$ cat src/rtl/out_sequencer.sv
// ----------------------------------------------------------------------------
// out_sequencer
//
// Takes one decoder result (code select, decoder fail flag, error count and
// packed error locations), sanity-checks it for one cycle, then streams the
// error locations out over a valid/ready port and closes the word with a
// one-cycle finish pulse carrying the word status.
//
// Configuration macro: OUT_SORT_EN
//   defined   : each beat carries the smallest not-yet-emitted location
//               (ascending order), found combinationally over the captured
//               slots.
//   undefined : slots are emitted in index order 0..cnt-1.
//
// Handshake: a beat transfers on a rising edge where o_out_valid=1 and
// i_out_ready=1. Once o_out_valid is raised it stays high, and o_out_loc
// stays constant, until that beat transfers. o_out_loc is 0 whenever
// o_out_valid is 0.
//
// Ports
//   i_clk        clock, rising edge
//   i_rst_n      synchronous active-low reset
//   i_start      one-cycle pulse, decode result ready (ignored unless idle)
//   i_code       0=len 63, 1=len 255, 2=len 1023, 3=reserved (always fails)
//   i_fail       decoder declared the word uncorrectable
//   i_err_cnt    number of valid slots
//   i_err_loc    packed slot locations, slot 0 in the LSBs
//   i_out_ready  sink accepts the current beat
//   o_out_valid  o_out_loc holds a location
//   o_out_loc    error location
//   o_finish     one-cycle end-of-word pulse
//   o_fail       word status, meaningful while o_finish=1
//   o_busy       word in progress (CHECK or EMIT)
// ----------------------------------------------------------------------------
module out_sequencer #(
   parameter int ERR_MAX = 4,
   parameter int LOC_W   = 10
) (
   input  logic                     i_clk,
   input  logic                     i_rst_n,
   input  logic                     i_start,
   input  logic [1:0]               i_code,
   input  logic                     i_fail,
   input  logic [2:0]               i_err_cnt,
   input  logic [ERR_MAX*LOC_W-1:0] i_err_loc,
   input  logic                     i_out_ready,
   output logic                     o_out_valid,
   output logic [LOC_W-1:0]         o_out_loc,
   output logic                     o_finish,
   output logic                     o_fail,
   output logic                     o_busy
);

   localparam int IDX_W = (ERR_MAX > 1) ? $clog2(ERR_MAX) : 1;

   typedef enum logic [1:0] {
      S_IDLE  = 2'd0,
      S_CHECK = 2'd1,
      S_EMIT  = 2'd2,
      S_DONE  = 2'd3
   } state_t;

   state_t state_q, state_d;

   // Captured word
   logic [1:0]       code_q;
   logic             fail_in_q;
   logic [2:0]       cnt_q;
   logic [LOC_W-1:0] loc_q [ERR_MAX];
   logic [ERR_MAX-1:0] used_q;
   logic [2:0]       emit_cnt_q;
   logic             fail_q;

   // Output registers
   logic             out_valid_q;
   logic [LOC_W-1:0] out_loc_q;
   logic             finish_q;
   logic             out_fail_q;

   // FSM control strobes
   logic             capture;
   logic             load_beat;
   logic             go_done;

   // Check and selection results
   logic             check_fail;
   logic [IDX_W-1:0] sel_idx;
   logic [LOC_W-1:0] sel_loc;
   logic             sel_found;

   // ------------------------------------------------------------------------
   // Word check, evaluated over the captured registers while in CHECK.
   // ------------------------------------------------------------------------
   always_comb begin
      int code_len;
      check_fail = 1'b0;
      code_len   = 0;
      case (code_q)
         2'd0:    code_len = 63;
         2'd1:    code_len = 255;
         2'd2:    code_len = 1023;
         default: code_len = 0;
      endcase
      if (fail_in_q || (code_q == 2'd3) || (int'(cnt_q) > ERR_MAX)) begin
         check_fail = 1'b1;
      end
      for (int i = 0; i < ERR_MAX; i++) begin
         if (i < int'(cnt_q)) begin
            if (int'(loc_q[i]) >= code_len) begin
               check_fail = 1'b1;
            end
            for (int j = i + 1; j < ERR_MAX; j++) begin
               if ((j < int'(cnt_q)) && (loc_q[i] == loc_q[j])) begin
                  check_fail = 1'b1;
               end
            end
         end
      end
   end

   // ------------------------------------------------------------------------
   // Next-slot selection among the valid, not-yet-used slots.
   // ------------------------------------------------------------------------
   always_comb begin
      sel_idx   = '0;
      sel_loc   = '0;
      sel_found = 1'b0;
      for (int i = 0; i < ERR_MAX; i++) begin
         if ((i < int'(cnt_q)) && !used_q[i]) begin
`ifdef OUT_SORT_EN
            // Running minimum; strict '<' keeps the lower index on ties,
            // although ties never reach EMIT because duplicates fail CHECK.
            if (!sel_found || (loc_q[i] < sel_loc)) begin
               sel_found = 1'b1;
               sel_idx   = IDX_W'(i);
               sel_loc   = loc_q[i];
            end
`else
            // Lowest unused index: plain index order.
            if (!sel_found) begin
               sel_found = 1'b1;
               sel_idx   = IDX_W'(i);
               sel_loc   = loc_q[i];
            end
`endif
         end
      end
   end

   // ------------------------------------------------------------------------
   // FSM next state and control strobes.
   // ------------------------------------------------------------------------
   always_comb begin
      state_d   = state_q;
      capture   = 1'b0;
      load_beat = 1'b0;
      go_done   = 1'b0;
      case (state_q)
         S_IDLE: begin
            if (i_start) begin
               capture = 1'b1;
               state_d = S_CHECK;
            end
         end
         S_CHECK: begin
            if (check_fail || (cnt_q == 3'd0)) begin
               go_done = 1'b1;
               state_d = S_DONE;
            end else begin
               state_d = S_EMIT;
            end
         end
         S_EMIT: begin
            // The first EMIT cycle only loads the output register; afterwards
            // each accepted beat either reloads it or closes the word.
            if (!out_valid_q) begin
               load_beat = sel_found;
            end else if (i_out_ready) begin
               if (emit_cnt_q == cnt_q) begin
                  go_done = 1'b1;
                  state_d = S_DONE;
               end else begin
                  load_beat = sel_found;
               end
            end
         end
         S_DONE: begin
            state_d = S_IDLE;
         end
         default: begin
            state_d = S_IDLE;
         end
      endcase
   end

   // ------------------------------------------------------------------------
   // State, captured word and output registers.
   // ------------------------------------------------------------------------
   always_ff @(posedge i_clk) begin
      if (!i_rst_n) begin
         state_q     <= S_IDLE;
         code_q      <= '0;
         fail_in_q   <= 1'b0;
         cnt_q       <= '0;
         for (int i = 0; i < ERR_MAX; i++) begin
            loc_q[i] <= '0;
         end
         used_q      <= '0;
         emit_cnt_q  <= '0;
         fail_q      <= 1'b0;
         out_valid_q <= 1'b0;
         out_loc_q   <= '0;
         finish_q    <= 1'b0;
         out_fail_q  <= 1'b0;
      end else begin
         state_q    <= state_d;
         finish_q   <= go_done;
         out_fail_q <= go_done && ((state_q == S_CHECK) ? check_fail : fail_q);

         if (capture) begin
            code_q     <= i_code;
            fail_in_q  <= i_fail;
            cnt_q      <= i_err_cnt;
            for (int i = 0; i < ERR_MAX; i++) begin
               loc_q[i] <= i_err_loc[i*LOC_W +: LOC_W];
            end
            used_q     <= '0;
            emit_cnt_q <= '0;
            fail_q     <= 1'b0;
         end

         if (state_q == S_CHECK) begin
            fail_q <= check_fail;
         end

         if (load_beat) begin
            out_valid_q      <= 1'b1;
            out_loc_q        <= sel_loc;
            used_q[sel_idx]  <= 1'b1;
            emit_cnt_q       <= emit_cnt_q + 3'd1;
         end else if (out_valid_q && i_out_ready) begin
            out_valid_q <= 1'b0;
            out_loc_q   <= '0;
         end
      end
   end

   assign o_out_valid = out_valid_q;
   assign o_out_loc   = out_loc_q;
   assign o_finish    = finish_q;
   assign o_fail      = out_fail_q;
   assign o_busy      = (state_q == S_CHECK) || (state_q == S_EMIT);

endmodule
$ cat config.mk
export PLATFORM = ihp-sg13g2
export DESIGN_NAME = out_sequencer
export DESIGN_NICKNAME = d
export VERILOG_FILES = /design/src/rtl/out_sequencer.sv
export SDC_FILE = /design/constraint.sdc
export NUM_CORES = 1
export LEC_CHECK = 0
export BUFFER_PORTS_ARGS = -buffer_cell sg13g2_buf_2
export CAP_MARGIN = 20
export CORE_AREA = 18 18 142 145
export CTS_BUF_LIST = sg13g2_buf_8 sg13g2_buf_16
export CTS_CLUSTER_SIZE = 7
export DETAILED_ROUTE_END_ITERATION = 8
export DIE_AREA = 0 0 160 163
export PLACE_DENSITY_LB_ADDON = 0.08
export SLEW_MARGIN = 20
export SYNTH_ARGS = -nofsm -noshare
export SYNTH_HDL_FRONTEND = slang
export SYNTH_SLANG_ARGS = --single-unit
$ cat constraint.sdc
create_clock -name i_clk -period 1.8 [get_ports i_clk]
set_clock_uncertainty 0.1 [all_clocks]
set_input_delay 0.09 -clock i_clk [delete_from_list [all_inputs] [get_ports i_clk]]
set_output_delay 0.09 -clock i_clk [all_outputs]
set_load 0.01 [all_outputs]
=== After elaboration in Yosys (flattened, before gate mapping) ===
Memory sizes are Yosys's and may differ from the RTL's.
Cells that the tools add are included.

* $add $sub $neg: 1
* Magnitude comparators: 11
* Eq/ne operators: 17
* Muxes and demuxes: 72
* Bitwise gates (word level): 5
* Reduce and logical (&&, ||, !) cells: 28

{| class="wikitable"
|+ Operator list
! operator !! number
|-
| 2-to-1 mux 10 bit || 13
|-
| greater-or-equal comparator 11 x 32 -> 1 bit || 4
|-
| equality test 10 bit || 6
|-
| 2-to-1 mux 1 bit || 42
|-
| case mux 10 bit (3 select lines) || 1
|-
| 2-to-1 mux 2 bit || 8
|-
| logical AND 1 bit || 13
|-
| 2-to-1 mux 4 bit || 3
|-
| equality test 2 bit (second input constant) || 4
|-
| != test 2 bit (second input constant) || 4
|-
| case mux 2 bit (4 select lines) || 1
|-
| less-than comparator 1 x 3 -> 1 bit (first input constant) || 2
|-
| less-than comparator 2 x 3 -> 1 bit (first input constant) || 2
|-
| 2-to-1 mux 3 bit || 2
|-
| nonzero test 2 bit || 3
|-
| equality test 2 x 1 -> 1 bit (second input constant) || 2
|-
| logical NOT 1 bit || 4
|-
| logical NOT 2 bit || 2
|-
| logical OR 1 bit || 4
|-
| bitwise OR 1 bit || 4
|-
| bitwise OR 4 bit || 1
|-
| AND reduction 4 bit || 1
|-
| adder 3 x 1 -> 3 bit (second input constant) || 1
|-
| equality test 3 bit || 1
|-
| 6 further kinds || 6
|}

* Register bits: 29
* Memory bits (writable): 40
* Bits of input ports: 50
* Output and inout bits: 14
* Memories kept: 1

{| class="wikitable"
|+ Memory list
! memory !! words !! width !! rd ports !! clocked after memory_dff !! write ports !! RTL line !! RTL
|-
| loc_q || 4 || 10 || 4 || 0 || 4 || 69 || <nowiki>logic [LOC_W-1:0] loc_q [ERR_MAX];</nowiki>
|}

=== Depth between registers and ports, before layout ===
Gate-level depths: netlist of the first run.

* Depth in word-level cells: 22
* Gate-level depth with buffers: 10
* Mapped depth without buffers: 8

=== Least setup slack after synthesis of the first run ===
Ideal clock, no wire load.

* Path type: reg2reg
* Start point: memory loc_q[1][0]
* End point: register fail_q
* Setup time: 0.131 ns
* Arrival time: 1.084 ns
* Slack: 0.485 ns
* Cell stages (with the launch flop): 10
* Path buffers: 1
* Period minus slack after synthesis: 1.315 ns
* Path through: dfrbpq_1 > buf_16 > xor2_1 > nor4_2 > nand3_1 > o21ai_1 > a21oi_1 > o21ai_1 > a21oi_1 > nor3_1

{| class="wikitable"
|+ RTL lines
! element !! RTL line !! RTL
|-
| start, declared || 69 ||
|-
| end signal, assigned || 233 || <nowiki>fail_q <= check_fail;</nowiki>
|-
| end, declared || 72 || <nowiki>logic fail_q;</nowiki>
|}

==> results.yml, run 1 <==
outcome:
  outcome: "complete, but fails checks"
  violations: "max-fanout violations"
drt:
  viasPerCell: 5.68
  vias: 3825
  drc: 0
  routedWlPerCell_um: 25.1
  drtPass1Iterations: 4
  routed_wl_mm: 16.9
  antenna_left: 0
  drt_iter0_markers: 289
global_routing:
  grt_pass1_vias: 3981
  grt_pass1_wl_mm: 27.1
  grt_max_degree: 17
  use_metal3_pct: 13.9
  metal4_usage_pct: 0.107
  gr-total-overflow: 0
  grt_util_all_layers_pct: 9.17
  grtUsagemetal2_pct: 24.0
  antenna_found_initial: 0
  grt_busiest_layer: "Metal2"
synthesis:
  synth_cells: 494
  synth_seq_area_share_pct: 40.4
  netlist_top_cells_area: "dfrbpq_1, mux2_1, xor2_1, and2_1, xnor2_1"
  synth_cell_types: 32
  synth_top_area_cell: "dfrbpq_1"
  syn_area_sq_um: 8370
  avgSynthCellArea_sq_um: 17.0
  synth_warnings: 1
  synth_top_area_share_pct: 40.4
  synth.ff_latch_count: 69
place:
  port_buffers: 63
  placed_cell_area_sq_um: 8790
  gp_congestion: 0.504
  hpwl_mm: 12.7
  place_ws_ps: 101
sta:
  fin_setup_tns_ps: 0
  tightest_slew_ps: 242
  drv_fanout: 1
  drv_slew: 0
  fin_ws_ps: 164
  clock.fmax_ghz: 0.611
  hold_violations: 0
  rsz0062_at_grt: "no"
  setup_violations: 0
  fin_crit_sh_pct: 90.9
  min_period_ps: 1640
  slew_headroom_pct: 90.4
clocking:
  path_clk_slew_ps: 30
  cts.sinks: 69
  cts-root-buf: "buf_8"
  h-tree-depth: 4
  cts_tree: "built"
  clkLatencyLatePin_ps: 290
  cts_buffers: 17
  cts_buffer_depth: 2
setup_path:
  max_stage_delay_ps: 310
  worst_r2r_endpoint: "fail_q$_SDFFE_PN0P_"
  crit_buf_inv: 1
  r2r-start: "loc_q[2][6]$_SDFFCE_PN0P_"
  critical_path.top_delay_family: "compound AO/OA/AOI/OAI gates"
  arrival_ps: 1690
  rrSetupSlack_ps: 160
  cp.required_ps: 1850
  cp-start-kind: "flop"
  worstSetupPathType: "flop to flop"
  cpMaxStageDelayCell: "dfrbpq_1"
  crit_chain: "xor2_1, nor4_2, nand3_1, o21ai_1, a21oi_1, o21ai_1, buf_2, a21oi_1, nor3_1"
  end_kind: "flop"
  critPathMaxFanout: 8
  rr_worst_depth: 9
finish:
  nets: 715
  post-route-util_pct: 67.6
  finalInstanceArea_sq_um: 10400
  num_antenna_cells: 0
  final_common_cell: "tiehi"
  area_growth_pct: 24.1
  drive_above_1_share_pct: 13.8
  layout_common_cells: "tiehi, dfrbpq_1, buf_2"
die:
  die_y_um: 163
  rows: 33
  ios: 64
  n_tap_cell: 0
  core_sq_um: 15400
  start_util_pct: 54.4
  die_w_um: 160
  fp.dieArea_sq_um: 26100
power:
  p_total_w: 0.00512
  p_leak_nw: 388
  peakVddDrop_uv: 11600
  power_density_nw_per_um2: 493
hold_path:
  min_to: "used_q[2]$_SDFF_PN0_"
  hold_depth: 4
  hp-start: "i_rst_n"
  min_path_type: "primary input to flop"
run:
  cap_violations: 0
-- worst reg2reg max path, delay by kind of cell, from the launching register on --
kind	cells	stage delay [ps]
AND/OR/NAND/NOR	3	380
flip-flops	1	310
AO/OA/AOI/OAI	4	450
buffers and inverters	1	120
XOR/XNOR	1	130
-- cell families (layout without fill, tap and decap cells) --
| kind of cell | count (synthesis) | count (layout) | synth area share [%] |
|---|---|---|---|
| AND/OR/NAND/NOR | 159 | 159 | 17.2 |
| buffers and inverters | 84 | 196 | 12.3 |
| AO/OA/AOI/OAI | 69 | 69 | 8.55 |
| flip-flops | 69 | 69 | 40.4 |
| XOR/XNOR | 65 | 65 | 11.3 |
| multiplexers | 47 | 47 | 10.2 |
| other | 1 | 69 | 0.0867 |
-- how the worst max path moves through the flow --
stage               cells after the start  slack, ps             endpoint                 startpoint
global placement                        8         50    o_fail$_SDFF_PN0_  loc_q[1][6]$_SDFFCE_PN0P_
floorplan                               9        480  fail_q$_SDFFE_PN0P_  loc_q[1][0]$_SDFFCE_PN0P_
global route                            9         20    o_fail$_SDFF_PN0_  loc_q[1][7]$_SDFFCE_PN0P_
detailed placement                      8        100    o_fail$_SDFF_PN0_  loc_q[1][6]$_SDFFCE_PN0P_
CTS                                     8         90  fail_q$_SDFFE_PN0P_  loc_q[1][6]$_SDFFCE_PN0P_
finish                                  9        160  fail_q$_SDFFE_PN0P_  loc_q[2][6]$_SDFFCE_PN0P_
-- per-stage QoR --
stage / std cells / hold slack, ps
floorplan: 562 / 104
global placement: 597 / 175
detailed placement: 597 / 178
CTS: 673 / 2.02
global route: 674 / 7.53
finish: 674 / 11.6
-- sequential cells by signal, summed over array words and instances (netlist names), 2 cells and up --
register,flops
loc_q,40
o_out_loc,10
used_q,4
cnt_q,3
emit_cnt_q,3
code_q,2
state_q,2
-- cells in the mapped netlist, drive strengths merged --
library cell / number
xnor2: 23
buf: 62
mux2: 47
inv: 22
xor2: 42
nor2b: 3
nor3: 13
nor2: 23
a22oi: 14
o21ai: 28
dfrbpq: 69
a221oi: 12
or2: 4
nand3b: 1
nand3: 11
nor4: 10
and4: 2
nand2: 27
and2: 51
nand4: 11
a21oi: 15
tiehi: 1
nand2b: 3
-- where the power goes --
part / total (W) / internal [W] / switching [W]
Sequential: 0.00241 / 0.00224 / 0.000163
Combinational: 0.000809 / 0.000461 / 0.000347
Clock: 0.00191 / 0.00135 / 0.000560
Total: 0.00512 / 0.00405 / 0.00107
-- area by class of cell --
type,count,area [sq um]
timing repair buffer,146,1630
clock buffer,17,749
sequential,69,3380
clock inverter,11,59.9
inverter,22,120
fill,742,4990
tie,69,501
multi-input combinational,340,3950
-- metal layers --
layer | routed length [um] | vias to the layer above
Metal1 | - | 1989
Metal2 | 8800 | 1714
Metal3 | 7260 | 118
Metal4 | 816 | 4
Metal5 | 31 | -
-- timing repair --
item,CTS,global route
hold buffers,48,0
endpoints found under the hold margin,47,0
setup buffers,0,1
setup endpoints to repair,0,2
gates resized for setup,0,1
No activity file was read; power rests on OpenSTA's default activity.
==> run 2: changes to the inputs <==
Settings changed: RECOVER_POWER set to 50.
==> run 2 against run 1 <==
Effect of this change:
- the flow still finishes with violations (max-fanout violations)
- maximum frequency decreased by 0.95%
- cell count unchanged
- combinational power fell by 1%
- design area decreased by 0.33%
- critical path type unchanged
- largest power group unchanged
==> results.yml, run 2 (synthesis results as in run 1) <==
finish:
  final_common_cell: "tiehi"
  area_growth_pct: 23.7
  layout_common_cells: "tiehi, dfrbpq_1, and2_1, buf_2, dlygate4sd3_1"
  largest_reg_flops: 40
  stdcell_count: 674
  drive_above_1_share_pct: 11.4
  finalInstanceArea_sq_um: 10400
  nets: 715
  post-route-util_pct: 67.3
  fill_cells: 751
  regMostFlops: "loc_q"
  num_antenna_cells: 0
setup_path:
  max_stage_delay_ps: 310
  arrival_ps: 1700
  worstSetupPathType: "flop to flop"
  crit_chain: "xor2_1, nor4_2, nand3_1, o21ai_1, a21oi_1, o21ai_1, buf_2, a21oi_1, nor3_1"
  critical_path.top_delay_family: "compound AO/OA/AOI/OAI gates"
  crit_buf_inv: 1
  critPathMaxFanout: 8
  cpMaxStageDelayCell: "dfrbpq_1"
  crit_cells: 9
  cp.required_ps: 1850
  rr_worst_depth: 9
  end_kind: "flop"
  cp-start-kind: "flop"
sta:
  tightest_slew_ps: 267
  setup_violations: 0
  fin_crit_sh_pct: 91.8
  drv_slew: 0
  drv_fanout: 1
  fin_ws_ps: 148
  fin_setup_tns_ps: 0
  hold_violations: 0
  clock.fmax_ghz: 0.605
  slew_headroom_pct: 89.3
  rsz0062_at_grt: "no"
  min_period_ps: 1650
die:
  die_w_um: 160
  rows: 33
  core_sq_um: 15400
  start_util_pct: 54.4
  die_y_um: 163
  fp.dieArea_sq_um: 26100
  ios: 64
  n_tap_cell: 0
place:
  port_buffers: 63
  placed_cell_area_sq_um: 8790
  place_ws_ps: 101
  place_inst: 597
  hpwl_mm: 12.7
  gp_congestion: 0.504
clocking:
  cts-root-buf: "buf_8"
  clkLatencyLatePin_ps: 290
  path_clk_slew_ps: 30
  cts_buffers: 17
  h-tree-depth: 4
  cts_buffer_depth: 2
  cts_tree: "built"
  cts.sinks: 69
drt:
  viasPerCell: 5.66
  drtPass1Iterations: 4
  dr_wl_metal4_um: 843
  drt-metal2-wl_mm: 8.78
  routed_wl_mm: 16.9
  wl_metal3_mm: 7.24
  routedWlPerCell_um: 25.1
  vias: 3817
  drt_iter0_markers: 268
  top_layer: "Metal5"
  antenna_left: 0
  drc: 0
global_routing:
  grt_pass1_wl_mm: 27.1
  grt_max_degree: 17
  grt_pass1_vias: 3981
  gr-total-overflow: 0
  grt_util_all_layers_pct: 9.17
  antenna_found_initial: 0
outcome:
  outcome: "complete, but fails checks"
  violations: "max-fanout violations"
power:
  p_leak_nw: 388
  peakVddDrop_uv: 11500
  power_density_nw_per_um2: 494
hold_path:
  min_path_type: "primary input to flop"
  hold_depth: 4
run:
  cap_violations: 0
[run 2: cell type report]
type / count / area, sq um / share of cell area, %
multi-input combinational: 340 / 3950 / 38.2
sequential: 69 / 3380 / 32.6
timing repair buffer: 146 / 1590 / 15.4
clock buffer: 17 / 749 / 7.23
tie: 69 / 501 / 4.83
inverter: 22 / 120 / 1.16
clock inverter: 11 / 59.9 / 0.578
[run 2: power breakdown]
group	switching (W)	internal (W)	total (W)
logic	0.000347	0.000454	0.000801
clock network	0.000561	0.00135	0.00191
registers	0.000165	0.00224	0.00241
total	0.00107	0.00404	0.00512
[run 2: routing by layer]
metal / vias up / GRT usage, %
Metal5: - / 0
Metal4: 2 / 0.107
Metal3: 117 / 13.9
Metal2: 1706 / 24.0
Metal1: 1992 / -
[run 2: through the flow]
| stage | hold slack, ps | total power, W |
|---|---|---|
| floorplan | 104 | 0.00306 |
| global placement | 175 | 0.00315 |
| detailed placement | 178 | 0.00315 |
| CTS | 2.02 | 0.00514 |
| global route | 7.53 | 0.00531 |
| finish | 12.5 | 0.00512 |
[run 2: worst min-delay path: cells and delay by family]
kind | cells | cell delay, ps
buf+inv | 2 | 100
compound gates | 1 | 70
simple gates | 1 | 100
[run 2: repair_timing]
action / in CTS / in global routing
hold buffers: 48 / 0
setup buffers: 0 / 1
resized for setup: 0 / 1
hold endpoints to repair: 47 / 0
setup endpoints to repair: 0 / 2
[run 2: path summary, 6_finish.rpt]
path,slack (ps),from,to
worst max-delay path,150,loc_q[2][6]$_SDFFCE_PN0P_,fail_q$_SDFFE_PN0P_
worst min-delay path,10,i_rst_n,used_q[2]$_SDFF_PN0_
worst max register to register,150,loc_q[2][6]$_SDFFCE_PN0P_,fail_q$_SDFFE_PN0P_
worst min register to register,180,o_out_loc[6]$_SDFFE_PN0P_,o_out_loc[6]$_SDFFE_PN0P_
==> run 3: changes to the inputs <==
Clock period 1.8 ns to 2.06 ns, I/O delays scaled along.
==> run 3 against run 2 <==
Effect of this change:
- die area is the same
- highest routed layer is now Metal4
- critical path type unchanged
- the flow still finishes with violations (max-fanout violations)
- count of clock-buffer cells in the layout is the same
- worst hold slack gained 16 ps
- clock power shrank 13%
==> results.yml, run 3 (synthesis results as in run 1) <==
hold_path:
  hold_depth: 5
  min_path_type: "primary input to flop"
  hp-start: "i_out_ready"
  min_to: "o_out_valid$_SDFFE_PN0P_"
place:
  gp_congestion: 0.483
  port_buffers: 63
  hpwl_mm: 12.6
clocking:
  cts-root-buf: "buf_8"
  path_clk_slew_ps: 30
  cts.sinks: 69
  cts_tree: "built"
  cts_setup_buffers: 0
  cts_buffers: 17
  h-tree-depth: 4
  cts_buffer_depth: 2
  clkLatencyLatePin_ps: 300
outcome:
  violations: "max-fanout violations"
  outcome: "complete, but fails checks"
setup_path:
  rrSetupSlack_ps: 320
  crit_chain: "nand3_1, o21ai_1, o21ai_1, o21ai_1, a21oi_1, o21ai_1, a21oi_1, nor3_1"
  crit_buf_inv: 0
  worst_r2r_endpoint: "fail_q$_SDFFE_PN0P_"
  critical_path.top_delay_family: "compound AO/OA/AOI/OAI gates"
  end_kind: "flop"
  cp-start-kind: "flop"
  worstSetupStartpoint: "loc_q[1][9]$_SDFFCE_PN0P_"
  arrival_ps: 1790
  r2r-start: "loc_q[1][9]$_SDFFCE_PN0P_"
  max_stage_delay_ps: 340
  rr_worst_depth: 8
  cpMaxStageDelayCell: "dfrbpq_1"
  critPathMaxFanout: 8
  worstSetupPathType: "flop to flop"
  path_common_cell: "o21ai_1"
  cp.required_ps: 2110
sta:
  hold_violations: 0
  tightest_slew_ps: 478
  rsz0062_at_grt: "no"
  clock.fmax_ghz: 0.574
  drv_fanout: 1
  fin_setup_tns_ps: 0
  drv_slew: 0
  slew_headroom_pct: 81.0
  fin_crit_sh_pct: 84.5
  setup_violations: 0
  min_period_ps: 1740
drt:
  routed_wl_mm: 17.0
  drtPass1Iterations: 4
  drt_iter0_markers: 244
  routedWlPerCell_um: 25.6
  vias: 3777
  drc: 0
  viasPerCell: 5.69
  antenna_left: 0
finish:
  nets: 705
  area_growth_pct: 22.8
  regMostFlops: "loc_q"
  drive_above_1_share_pct: 11.4
  largest_reg_flops: 40
  layout_common_cells: "dfrbpq_1, tiehi, buf_2"
  num_antenna_cells: 0
global_routing:
  grt_pass1_vias: 3887
  antenna_found_initial: 0
  grt_pass1_wl_mm: 27.1
  gr-total-overflow: 0
  grt_util_all_layers_pct: 9.19
  grt_max_degree: 17
power:
  power_density_nw_per_um2: 433
  p_leak_nw: 391
  internal_power_w: 0.00352
  swShare_pct: 20.8
  peakVddDrop_uv: 5820
  p_clk_share_pct: 37.2
  p_comb_share_pct: 15.3
  seq_power_share_pct: 47.5
  switching_power_w: 0.000927
  p_total_w: 0.00445
die:
  die_w_um: 160
  fp.dieArea_sq_um: 26100
  start_util_pct: 54.4
  die_y_um: 163
  n_tap_cell: 0
  ios: 64
  core_sq_um: 15400
  rows: 33
run:
  cap_violations: 0
==> run 3: cell types whose count changed in the layout (fill, tap and decap cells not counted) <==
cell / delta
buf_2: +1
dfrbpq_1: +1
dfrbpq_2: -1
buf_1: -10
buf_4: -1
==> run 3: worst register-to-register path: cells and delay by family (launching register included) <==
kind	cells	stage delay, ps
flops	1	340
simple gates	2	260
compound gates	6	900
==> run 3: final cells by class <==
class / instances / area (sq um)
Inverter: 22 / 120
Clock inverter: 11 / 59.9
Tie cell: 69 / 501
Multi-Input combinational cell: 340 / 3950
Timing Repair Buffer: 136 / 1520
Clock buffer: 17 / 749
Fill cell: 749 / 5110
Sequential cell: 69 / 3380
==> run 3: worst max path at each step <==
stage,endpoint,cells after the start
after detailed placement,fail_q$_SDFFE_PN0P_,8
after global placement,fail_q$_SDFFE_PN0P_,8
final,fail_q$_SDFFE_PN0P_,8
after CTS,fail_q$_SDFFE_PN0P_,8
after floorplan,fail_q$_SDFFE_PN0P_,9
after global routing,fail_q$_SDFFE_PN0P_,8
==> run 3: per-stage QoR <==
stage	hold slack (ps)	std cells	instance area (sq um)	worst slack (ps)	util (%)
after floorplan	117	562	8870	745	-
after global placement	179	588	8720	402	56.7
after detailed placement	182	588	8720	389	56.7
after CTS	5.94	663	10300	363	66.9
after global routing	71.3	664	10300	129	66.8
final	28.6	664	10300	319	66.8
==> run 3: power groups by stage <==
stage | clock network, W | logic (W) | registers [W]
CTS | 0.00168 | 0.000678 | 0.00211
floorplan | 0 | 0.000667 | 0.00200
detailed placement | 0 | 0.000619 | 0.00213
finish | 0.00166 | 0.000681 | 0.00211
global placement | 0 | 0.000616 | 0.00213
global route | 0.00175 | 0.000748 | 0.00213
==> run 3: timing repair <==
action,4_1_cts,5_1_grt
endpoints found under the hold margin,50,1
resized for setup,0,0
hold buffers,47,1
==> run 3: metal layers <==
layer   up-vias  wire length, um  global-route usage, %  part of all wire [%]
Metal5        -                0                      0                     0
Metal4        0              775                 0.0533                   4.6
Metal3      113             7300                   13.8                    43
Metal2     1700             8910                   24.4                    52
Metal1     1964                -                      -                     -
